[src/rtl/accel_pkg.sv]
// accel_pkg: shared widths, exponent offset and state encoding for the
// fixed-point to single-precision output stage.
package accel_pkg;

  localparam int FX_W      = 24;
  localparam int FX_FRAC   = 22;
  localparam int FT_W      = 32;
  localparam int FT_BIAS   = 127;
  localparam int FT_MANT_W = 23;
  localparam int FT_EXP_W  = 8;
  localparam int CNT_W     = 5;

  // The normalisation counter ends at the leading-one position p; the
  // biased exponent is p - FX_FRAC + FT_BIAS.
  localparam logic [FT_EXP_W-1:0] FT_EXP_OFS = FT_EXP_W'(FT_BIAS - FX_FRAC);

  typedef enum logic [1:0] {
    IDLE,
    NORM,
    PACK
  } fx2ft_state_t;

  function automatic logic [FT_EXP_W-1:0] pack_exp(input logic [CNT_W-1:0] cnt);
    return FT_EXP_W'(cnt) + FT_EXP_OFS;
  endfunction

endpackage

[src/rtl/lzc24.sv]
// lzc24: combinational 24-bit leading-zero counter with an all-zero flag.
// An all-zero input reports a count of 24.
module lzc24
  import accel_pkg::*;
(
  input  logic [FX_W-1:0]  i_data,
  output logic [CNT_W-1:0] o_cnt,
  output logic             o_zero
);

  // Scan upward so the highest set bit has the final say.
  always_comb begin
    o_cnt = CNT_W'(FX_W);
    for (int i = 0; i < FX_W; i++) begin
      if (i_data[i]) o_cnt = CNT_W'(FX_W - 1 - i);
    end
  end

  assign o_zero = (i_data == '0);

endmodule

[src/rtl/fx_to_ft_seq.sv]
// fx_to_ft_seq: multi-cycle converter from 24-bit signed Q2.22 fixed point
// to IEEE-754 single precision behind a Nios II custom-instruction handshake.
// The conversion is exact; no rounding stage exists.
// Build option FX_TO_FT_FAST_NORM_EN: normalise in a single edge using lzc24
// instead of shifting one bit per edge. Results are identical either way.
//
// state | meaning
// IDLE  | waiting for start; holds last result
// NORM  | shifting magnitude until its MSB is set (or zero detected)
// PACK  | assemble the float, pulse done, release busy
module fx_to_ft_seq
  import accel_pkg::*;
(
  input  logic            clk,
  input  logic            reset,
  input  logic            clk_en,
  input  logic            start,
  input  logic [FX_W-1:0] dataa,
  output logic [FT_W-1:0] result,
  output logic            done,
  output logic            busy
);

  fx2ft_state_t r_state, w_state_nxt;

  logic             r_sign,   w_sign_nxt;
  logic [FX_W-1:0]  r_mag,    w_mag_nxt;
  logic [CNT_W-1:0] r_cnt,    w_cnt_nxt;
  logic             r_zero,   w_zero_nxt;
  logic [FT_W-1:0]  r_result, w_result_nxt;
  logic             r_done,   w_done_nxt;
  logic             r_busy,   w_busy_nxt;

  // -2.0 negates to itself, which is exactly the magnitude wanted.
  logic [FX_W-1:0]  w_abs;
  assign w_abs = dataa[FX_W-1] ? (-dataa) : dataa;

`ifdef FX_TO_FT_FAST_NORM_EN
  logic [CNT_W-1:0] w_lz_cnt;
  logic             w_lz_zero;

  lzc24 u_lzc (
    .i_data (r_mag),
    .o_cnt  (w_lz_cnt),
    .o_zero (w_lz_zero)
  );
`endif

  // Next-state and next-register values; everything holds unless a state acts.
  always_comb begin
    w_state_nxt  = r_state;
    w_sign_nxt   = r_sign;
    w_mag_nxt    = r_mag;
    w_cnt_nxt    = r_cnt;
    w_zero_nxt   = r_zero;
    w_result_nxt = r_result;
    w_done_nxt   = 1'b0;
    w_busy_nxt   = r_busy;
    case (r_state)
      IDLE: begin
        if (start) begin
          w_sign_nxt  = dataa[FX_W-1];
          w_mag_nxt   = w_abs;
          w_cnt_nxt   = CNT_W'(FX_W - 1);
          w_zero_nxt  = 1'b0;
          w_busy_nxt  = 1'b1;
          w_state_nxt = NORM;
        end
      end
      NORM: begin
`ifdef FX_TO_FT_FAST_NORM_EN
        if (w_lz_zero) begin
          w_zero_nxt = 1'b1;
        end else begin
          w_mag_nxt = r_mag << w_lz_cnt;
          w_cnt_nxt = CNT_W'(FX_W - 1) - w_lz_cnt;
        end
        w_state_nxt = PACK;
`else
        if (r_mag == '0) begin
          w_zero_nxt  = 1'b1;
          w_state_nxt = PACK;
        end else if (r_mag[FX_W-1]) begin
          w_state_nxt = PACK;
        end else begin
          w_mag_nxt = r_mag << 1;
          w_cnt_nxt = r_cnt - CNT_W'(1);
        end
`endif
      end
      PACK: begin
        // The hidden one sits at mag[23]; bits below it are the fraction.
        w_result_nxt = r_zero ? '0 : {r_sign, pack_exp(r_cnt), r_mag[FT_MANT_W-1:0]};
        w_done_nxt   = 1'b1;
        w_busy_nxt   = 1'b0;
        w_state_nxt  = IDLE;
      end
      default: begin
        w_state_nxt = IDLE;
      end
    endcase
  end

  // State register; advances only on enabled edges.
  always_ff @(posedge clk or negedge reset) begin
    if (!reset) begin
      r_state <= IDLE;
    end else if (clk_en) begin
      r_state <= w_state_nxt;
    end
  end

  // Datapath and output registers; a disabled edge freezes them, done included.
  always_ff @(posedge clk or negedge reset) begin
    if (!reset) begin
      r_sign   <= 1'b0;
      r_mag    <= '0;
      r_cnt    <= '0;
      r_zero   <= 1'b0;
      r_result <= '0;
      r_done   <= 1'b0;
      r_busy   <= 1'b0;
    end else if (clk_en) begin
      r_sign   <= w_sign_nxt;
      r_mag    <= w_mag_nxt;
      r_cnt    <= w_cnt_nxt;
      r_zero   <= w_zero_nxt;
      r_result <= w_result_nxt;
      r_done   <= w_done_nxt;
      r_busy   <= w_busy_nxt;
    end
  end

  assign result = r_result;
  assign done   = r_done;
  assign busy   = r_busy;

endmodule

[config.mk]
export PLATFORM = asap7
export DESIGN_NAME = fx_to_ft_seq
export DESIGN_NICKNAME = d
export VERILOG_FILES = /design/src/rtl/accel_pkg.sv /design/src/rtl/lzc24.sv /design/src/rtl/fx_to_ft_seq.sv
export SDC_FILE = /design/constraint.sdc
export NUM_CORES = 1
export LEC_CHECK = 0
export BUFFER_PORTS_ARGS = -buffer_cell BUFx3_ASAP7_75t_R
export CORE_MARGIN = 1
export CORE_UTILIZATION = 60
export CORNER = BC
export DETAILED_ROUTE_END_ITERATION = 6
export PLACE_DENSITY_LB_ADDON = 0.25
export SLEW_MARGIN = 20
export SYNTH_ARGS = -nofsm -noshare
export SYNTH_HDL_FRONTEND = slang
export SYNTH_HIERARCHICAL = 1
export SYNTH_MINIMUM_KEEP_SIZE = 0
export SYNTH_SLANG_ARGS = --single-unit
export TNS_END_PERCENT = 1
[constraint.sdc]
# times in ps, capacitances in fF
create_clock -name clk -period 340 [get_ports clk]
set_input_delay 0 -clock clk [delete_from_list [all_inputs] [get_ports clk]]
set_output_delay 0 -clock clk [all_outputs]
set_load 1 [all_outputs]
== Word level (Yosys, flattened, before mapping) ==
Cells that the tools add are included.

* Word-level logic and storage cells: 50
* Register bits: 67
* Output and inout bits: 34
* Input port bits: 28

* Reductions and logical operators: 11
* Muxes and demuxes: 20
* Eq/ne operators: 7
* Add/sub/neg operators: 3

{| class="wikitable"
|+ Operator list
! operator !! count
|-
| 24-bit two-way mux || 4
|-
| 24-bit case mux with 2 select lines || 1
|-
| 32-bit two-way mux || 1
|-
| 24-bit zero test || 1
|-
| 24-bit negator || 1
|-
| 5-bit two-way mux || 3
|-
| 5-bit case mux with 2 select lines || 1
|-
| 3-bit AND reduction || 3
|-
| 5-bit by 7-bit adder with 8-bit output (second input constant) || 1
|-
| 2-bit inequality test (second input constant) || 4
|-
| 4-bit AND reduction || 2
|-
| 2-bit two-way mux || 3
|-
| 5-bit AND reduction || 1
|-
| 5-bit by 1-bit subtractor with 5-bit output (second input constant) || 1
|-
| 1-bit two-way mux || 4
|-
| 1-bit case mux with 2 select lines || 2
|-
| 2-bit case mux with 2 select lines || 1
|-
| 2-bit nonzero test || 2
|-
| 3-bit inequality test (second input constant) || 1
|-
| 2-bit by 1-bit equality test with 1-bit output (second input constant) || 1
|-
| 2-bit equality test (second input constant) || 1
|-
| 2-bit zero test || 1
|-
| 2-bit AND reduction || 1
|}

== Longest topological paths before layout ==
Gate-level depths: netlist of the first run.

* Depth after elaboration: 4
* Mapped depth: 8
* Gate-level depth less buffers: 6

== Worst setup path after synthesis of the first run ==
No wires, ideal clock.

* Kind: flip-flop to flip-flop
* Start: register r_mag[18]
* End: register r_mag[1]
* Slack: 124.6 ps
* Library setup time: 15.2 ps
* Clock period less this slack: 215.4 ps
* Arrival: 200.2 ps
* Stages on the path, launching flop included: 8
* Required time: 324.8 ps
* Path buffers: 1
* Cell sequence: DFFASRHQNx1 -> AND4x1 -> AND5x1 -> AO32x1 -> AOI21x1 -> BUFx6f -> OA211x2 -> AOI21x1

* Longest elaborated chain between the ends: 3

{| class="wikitable"
|+ RTL lines
! element !! line !! text
|-
| start, declared || fx_to_ft_seq.sv:27 || <nowiki>logic [FX_W-1:0] r_mag, w_mag_nxt;</nowiki>
|-
| start signal, assigned || fx_to_ft_seq.sv:125 || <nowiki>r_mag <= w_mag_nxt;</nowiki>
|-
| 24-bit zero test || fx_to_ft_seq.sv:80 || <nowiki>if (r_mag == '0) begin</nowiki>
|-
| 2-bit inequality test (no line) || -- ||
|-
| 5-bit AND reduction (no line) || -- ||
|}

Every way passes these cells.
A chain may end at the register's enable or synchronous reset.

== Worst setup path in the final report of the first run ==
* Start: register r_mag[18]
* End: register r_cnt[3]

* Longest elaborated chain between the ends: 3

{| class="wikitable"
|+ RTL lines
! element !! line !! text
|-
| 24-bit zero test || fx_to_ft_seq.sv:80 ||
|-
| 2-bit inequality test (no line) || -- ||
|-
| 5-bit AND reduction (no line) || -- ||
|-
| end signal, assigned || fx_to_ft_seq.sv:126 || <nowiki>r_cnt <= w_cnt_nxt;</nowiki>
|-
| end, declared || fx_to_ft_seq.sv:28 || <nowiki>logic [CNT_W-1:0] r_cnt, w_cnt_nxt;</nowiki>
|}

Every way passes these cells.

==> results of run 1 <==
==> routing by layer <==
layer,routed length [um],GRT usage [%]
M2,391,23.15
M3,597,22.08
M4,147,3.024
M5,49,3.765
M6,1,0
M7,0,0
==> flip-flops by register name (all words and copies together) (netlist names) <==
name	count
result	31
r_mag	24
r_cnt	5
r_state	2
busy	1
done	1
r_sign	1
r_zero	1
==> final cells by class <==
cell class	instances	share of cell area (%)
repair buffers	112	12.70
inverters	58	3.561
multi-input cells	267	39.78
flip-flops and latches	66	34.92
well taps	72	2.930
clock buffers	11	1.486
tie cells	66	4.029
clock inverters	5	0.5902
==> through the flow <==
stage	hold WS, ps	utilization, %	area [sq um]
floorplan	-16.90	-	60.97
global placement	21.90	70.17	66.66
detailed placement	21.78	70.17	66.66
CTS	0.3798	75.26	71.50
global route	1.012	75.41	71.65
finish	1.425	75.41	71.65
==> worst max-delay path by stage <==
stage                     slack [ps]       end  cells after the start      start
after global placement            95  r_cnt[3]                      7  r_mag[18]
after detailed placement          91  r_cnt[3]                      7  r_mag[18]
after global routing              80  r_cnt[3]                      7  r_mag[18]
after CTS                         88  r_cnt[3]                      7  r_mag[18]
final                             85  r_cnt[3]                      7  r_mag[18]
after floorplan                  125  r_mag[1]                      7  r_mag[18]
==> cell usage in the layout, fill, tap and decap left out <==
cell type,instances
OA222x2,2
OR4x1,12
INVx2,1
AND4x1,13
NOR2x1,6
NAND2x1,15
XNOR2x2,12
AO32x1,3
AOI21x1,7
INVx5,1
BUFx12,1
AOI211x1,1
AND5x1,3
AO221x1,2
OR5x1,5
BUFx3,64
AOI22x1,2
DFFASRHQNx1,66
NAND3x1,3
AND3x1,21
OAI22x1,12
TIEHIx1,66
INVx1,57
AO21x1,37
OR2x2,6
BUFx8,1
INVx3,2
OR3x1,33
OA22x2,1
XOR2x2,9
OA21x2,17
BUFx2,57
AO21x2,1
INVx4,2
OAI21x1,24
AND2x2,10
OA211x2,10
==> worst max-delay path: cells and delay by family (launching register included) <==
family / cells / cell delay (ps)
compound gates: 4 / 85
simple gates: 2 / 61
flops: 1 / 58
buf+inv: 1 / 35
==> power groups by stage <==
stage	clock network [W]	registers (W)	logic (W)
finish	0.000193	0.000609	0.000583
global route	0.000201	0.000618	0.000609
CTS	0.000193	0.000608	0.000582
detailed placement	0	0.000617	0.000568
global placement	0	0.000614	0.000562
floorplan	0	0.000584	0.000436
==> cells by family after synthesis <==
group	synth area share, %
buf+inv	7.851
xor+xnor	5.794
other cells	0.07524
flops	43.04
compound gates	22.72
simple gates	20.52
==> results.ini, run 1 <==
[drt]
drc=0
finalWirelength_um=1187
wl_per_cell_um=1.807
drt_iter0_markers=105
ant_nets=0
first_pass_iters=4
vias=4524
viasPerCell=6.886

[grt]
grt_pass1_wl_um=1927
grt_usage_pct=10.61
grt_max_degree=67
grt_pass1_vias=4168
grt_overflow=0

[critical_path]
slowest_delay_ps=58
r2r-end=r_cnt[3]
regToRegStartpoint=r_mag[18]
reg2regPathDepth=7
cp.arrival_ps=289
crit_slowest_cell=DFFASRHQNx1
worst_setup_path_end_kind=register
cp_max_fo=14
crit_chain=AND4x1, AND5x1, AO32x1, AOI21x1, BUFx3, AO21x1, OAI22x1
cp-start-kind=register
cp_data_required_time_ps=374
worstSetupPathType=register to register
r2r_setup_slack_ps=85

[timing]
fin_crit_ps=254.7
max_slew_margin_pct=34.90
setup_violations=0
hold_viol=0
finalCritPeriodShare_pct=74.92
setup_ws_ps=85.26
tns_ps=0
rsz0062_at_grt=no
max_freq_mhz=3926
worst_pin_slew_ps=208.3
maxSlewViolCount=0
skew_ps=4.731

[layout]
seqCellArea_sq_um=25.02
nFillCells=505
drive_above_1_share_pct=33.68
syn2layout_area_growth_pct=23.25
final_cells=657
antenna_cells=0
final_nets=608
multiInputGateArea_sq_um=28.50

[run]
drv_cap=0

[synth]
async_flop_share_pct=100.0
yosys-top-cells-count=66 x DFFASRHQNx1, 57 x INVx1, 37 x AO21x1
synth_flop_cell=DFFASRHQNx1
yosys.area.top_type=DFFASRHQNx1
syn-instance-count=417
yosys_warnings=32
avgSynthCellArea_sq_um=0.1394
yosysMostFrequentCell=DFFASRHQNx1
synth_seq_cells=66
synth_area_sq_um=58.13
synth.distinct_cells=33
synth_seq_area_share_pct=43.04
synthTopCellsByArea=DFFASRHQNx1 43%, AO21x1 5.6%, OR3x1 5.0%
yosys.area.top_type_share_pct=43.04

[min_path]
min_to=r_mag[4]
hold_depth=5
hp-class=input port to register
min_from=dataa[4]

[clock_network]
cts.reportedPaths.clkPinSlew_ps=26
post-cts-setup-buffers=0
cts_tree=done
insertion_delay_ps=47
cts_root_buf=BUFx2
htree_levels=3
clock-sinks=66
cts_made_buffers=9
ctsResizeCount=0
cts_hold_buf=46
cts.path.max_buffers=2

[power_and_ir_drop]
total_power_w=0.001385
switching_power_w=0.0005227
ir_drop_v=0.006776
p_per_area_mw_per_mm2=19340
p_seq_share_pct=44.0
leakagePower_nw=35.94
clkPwrFrac_pct=13.9
internal_power_w=0.0008627
p_sw_share_pct=37.73
power_frac_comb_pct=42.1

[die]
die_h_um=11.84
rows=36
ios=62
die_w_um=11.84
core_sq_um=95.00
dieArea_sq_um=140.2
start_util_pct=61.19

[placed_design]
port_buffers=61
pre_cts_slack_ps=90.94
gp_congestion=0.5970
dp.cells=593
dp_hpwl_um=855

[run_status]
status=finished, final reports clean

(Power assumes the default switching activity.)
==> run 2, diff against run 1 <==
Settings changed: CORE_UTILIZATION 60 to 58.
Clock period 340 ps to 250 ps, I/O delays scaled along.
==> results.ini, run 2 (synthesis gave the netlist of run 1 again) <==
[die]
die_h_um=12.01
core_sq_um=96.58
rows=36
dieArea_sq_um=144.3
ios=62
start_util_pct=60.19
die_w_um=12.01

[drt]
finalWirelength_um=1216
drt_iter0_markers=138
first_pass_iters=4
viasPerCell=6.855
ant_nets=0
vias=4634
wl_per_cell_um=1.799
drc=0

[critical_path]
cp_data_required_time_ps=282
cp_max_fo=14
crit_slowest_cell=DFFASRHQNx1
cp-start-kind=register
crit_chain=AND4x1, AND2x2, AO32x1, AOI21x1, BUFx3, OA21x2, OA21x2
cp_common_cell=OA21x2
worstSetupPathType=register to register
cp.arrival_ps=269
worst_setup_path_end_kind=register
slowest_delay_ps=54
reg2regPathDepth=7

[placed_design]
port_buffers=61
dp_hpwl_um=919.2
placed_cell_area_sq_um=68.76
gp_congestion=0.5946

[power_and_ir_drop]
p_sw_share_pct=36.56
ir_drop_v=0.009852
power_frac_comb_pct=47.7
p_per_area_mw_per_mm2=26990
clkPwrFrac_pct=13.3
internal_power_w=0.001257
switching_power_w=0.0007244
leakagePower_nw=37.73
p_seq_share_pct=39.0

[timing]
rsz0062_at_grt=no
setup_violations=0
holdWs_ps=0.2357
finalCritPeriodShare_pct=94.72
fin_crit_ps=236.8
skew_ps=4.111
worst_pin_slew_ps=221.0
hold_viol=0
maxSlewViolCount=0
max_freq_mhz=4223
tns_ps=0
max_slew_margin_pct=30.94

[layout]
seqCellArea_sq_um=25.02
layout_commonest_cell=BUFx3
most-common-layout-cells=88 x BUFx3, 66 x DFFASRHQNx1, 66 x TIEHIx1
postLayoutCoreUtil_pct=76.01
fin_area_sq_um=73.41
multiInputGateArea_sq_um=28.50
final_nets=627
drive_above_1_share_pct=35.76
nFillCells=501
syn2layout_area_growth_pct=26.29
largest_reg_flops=31
antenna_cells=0

[min_path]
hold_depth=5
hp-class=input port to register

[clock_network]
post-cts-setup-buffers=0
cts.path.max_buffers=2
insertion_delay_ps=45
cts_tree=done
cts_root_buf=BUFx2
htree_levels=3
cts_made_buffers=9
cts.reportedPaths.clkPinSlew_ps=25
clock-sinks=66

[grt]
grt_usage_pct=10.44
grt_pass1_vias=4269
grt_pass1_wl_um=2026
grt_overflow=0
grt_max_degree=67

[run_status]
status=finished, final reports clean

[run]
drv_cap=0

## run 2: final timing paths
| check | startpoint | end | slack [ps] |
|---|---|---|---|
| max in group asynchronous | reset | result[22] | 186 |
| worst min register to register | result[13] | result[13] | 38 |
| worst min-delay path | dataa[1] | r_mag[1] | 0.2 |
| worst max-delay path | r_mag[16] | r_cnt[1] | 13 |
| worst max register to register | r_mag[16] | r_cnt[1] | 13 |
| min in group asynchronous | reset | r_mag[6] | 13 |
## run 2: power by group through the flow
stage          registers [W]  logic [W]  clock network [W]
2_1_floorplan       0.000795   0.000593                  0
3_3_place_gp        0.000780   0.000912                  0
3_5_place_dp        0.000786   0.000923                  0
4_1_cts             0.000772   0.000944           0.000264
5_1_grt             0.000785   0.000984           0.000276
6_report            0.000773   0.000944           0.000264
## run 2: metal layers
layer	share of wire, %	track usage [%]	wire length [um]
M7	0	0	0
M6	0.082	0	1
M5	2.6	2.497	32
M4	11	2.335	138
M3	52	22.02	631
M2	34	24.06	412
## run 2: worst max-delay path: cells and delay by family, from the launching register on
kind / cells / cell delay, ps
compound gates: 4 / 96
flops: 1 / 54
buf+inv: 1 / 31
simple gates: 2 / 40
## run 2: area by class of cell
class                      instances  share of cell area (%)
multi-input combinational        267                   38.83
sequential                        66                   34.08
timing repair buffer             131                   14.76
tie                               66                   3.932
inverter                          58                   3.476
tap                               72                   2.860
clock buffer                      13                   1.728
clock inverter                     3                  0.3376
## run 2: repair_timing
item                      in CTS  in global routing
hold endpoints to repair      94                  0
gates resized for setup        0                  0
hold buffers                  43                  0
## run 2: stage by stage
stage               power, W  setup WS, ps  std cells
global placement    0.001692         26.11        617
global route        0.002045         11.35        676
CTS                 0.001980         18.32        676
floorplan           0.001388         34.62        482
detailed placement  0.001709         22.53        617
finish              0.001981         13.20        676
==> run 3, diff against run 2 <==
Settings changed: HOLD_SLACK_MARGIN from default to 10.0, TNS_END_PERCENT 1 to 10.
==> results.ini, run 3 (synthesis gave the netlist of run 1 again) <==
[run_status]
status=finished, final reports clean

[clock_network]
cts_made_buffers=9
htree_levels=3
insertion_delay_ps=46
cts_root_buf=BUFx2
clock-sinks=66
ctsResizeCount=0
cts.path.max_buffers=2
cts_hold_buf=66
cts.reportedPaths.clkPinSlew_ps=26
post-cts-setup-buffers=0
cts_tree=done

[run]
drv_cap=0

[timing]
finalCritPeriodShare_pct=94.66
max_freq_mhz=4226
tns_ps=0
hold_viol=0
maxSlewViolCount=0
setup_ws_ps=13.35
skew_ps=4.086
setup_violations=0
holdWs_ps=9.316
max_slew_margin_pct=27.17
worst_pin_slew_ps=233.1
rsz0062_at_grt=no
fin_crit_ps=236.6

[critical_path]
crit_slowest_cell=DFFASRHQNx1
cp.arrival_ps=269
cp_common_cell=OA21x2
r2r-end=r_cnt[1]
worst_setup_path_end_kind=register
cp_data_required_time_ps=283
startpoint=r_mag[16]
reg2regPathDepth=7
worstSetupPathType=register to register
r2r_setup_slack_ps=13
regToRegStartpoint=r_mag[16]
slowest_delay_ps=54
cp-start-kind=register
crit_chain=AND4x1, AND2x2, AO32x1, AOI21x1, BUFx3, OA21x2, OA21x2
cp_max_fo=14

[die]
rows=36
die_h_um=12.01
start_util_pct=60.19
ios=62
dieArea_sq_um=144.3
die_w_um=12.01
core_sq_um=96.58

[layout]
largest_reg_flops=31
antenna_cells=0
final_nets=650
syn2layout_area_growth_pct=29.17
layout_commonest_cell=BUFx3
most-common-layout-cells=88 x BUFx3, 77 x BUFx2, 66 x DFFASRHQNx1, 66 x TIEHIx1, 57 x INVx1
final_cells=699
nFillCells=491
drive_above_1_share_pct=38.12

[power_and_ir_drop]
total_power_w=0.001999
power_frac_comb_pct=48.1
ir_drop_v=0.009494
internal_power_w=0.001268
leakagePower_nw=38.80
clkPwrFrac_pct=13.2
p_sw_share_pct=36.54
switching_power_w=0.0007305
p_per_area_mw_per_mm2=26620
p_seq_share_pct=38.7

[grt]
grt_max_degree=67
grt_pass1_vias=4390
grt_usage_pct=10.73
grt_pass1_wl_um=2078
grt_overflow=0

[placed_design]
gp_congestion=0.5946
pre_cts_slack_ps=22.53
dp.cells=617
port_buffers=61
dp_hpwl_um=919.2

[drt]
wl_per_cell_um=1.801
viasPerCell=6.906
vias=4827
first_pass_iters=4
wl_m2_um=417
drt_iter0_markers=138
ant_nets=0
wl_m3_um=666
finalWirelength_um=1259
drc=0
wl_m4_um=137

[min_path]
hp-class=input port to async pin

run 3: changes by cell type in the layout (fill, tap and decap cells not counted), sizes merged:
cell  previous run  this run
BUF            144       167
run 3: final cells by class:
class                      instances  area [sq um]  share of cell area (%)
tie                               66         2.887                   3.845
sequential                        66         25.02                   33.32
tap                               72         2.100                   2.796
multi-input combinational        267         28.50                   37.96
timing repair buffer             154         12.51                   16.66
clock inverter                     3        0.2479                  0.3301
clock buffer                      13         1.268                   1.689
inverter                          58         2.552                   3.398
run 3: power by group through the flow:
stage	clock (W)	combinational [W]	sequential, W
after floorplan	0	0.000593	0.000795
after global placement	0	0.000912	0.000780
after detailed placement	0	0.000923	0.000786
after CTS	0.000264	0.000959	0.000772
after global routing	0.000276	0.00100	0.000785
final	0.000264	0.000961	0.000773
run 3: how the worst max path moves through the flow:
stage | endpoint | cells after the start
2_1_floorplan | r_mag[1] | 7
3_3_place_gp | r_cnt[1] | 7
3_5_place_dp | r_cnt[1] | 7
4_1_cts | r_cnt[1] | 7
5_1_grt | r_cnt[1] | 7
6_report | r_cnt[1] | 7
run 3: routing by layer:
metal | up-vias | GRT usage (%) | share of wire (%)
M1 | 1806 | - | -
M2 | 2598 | 24.37 | 33
M3 | 377 | 22.79 | 53
M4 | 46 | 2.335 | 11
M5 | 0 | 2.834 | 3.0
M6 | 0 | 0 | 0
M7 | - | 0 | 0
run 3: critical path, delay by kind of cell, from the launching register on:
kind,cells,cell delay [ps]
buf+inv,1,31
flops,1,54
simple gates,2,40
compound gates,4,95
run 3: metrics by stage:
step	instance area, sq um	utilization, %
final	75.09	77.75
after global routing	75.09	77.75
after CTS	75.09	77.75
after detailed placement	68.76	71.20
after global placement	68.76	71.20
after floorplan	60.97	-
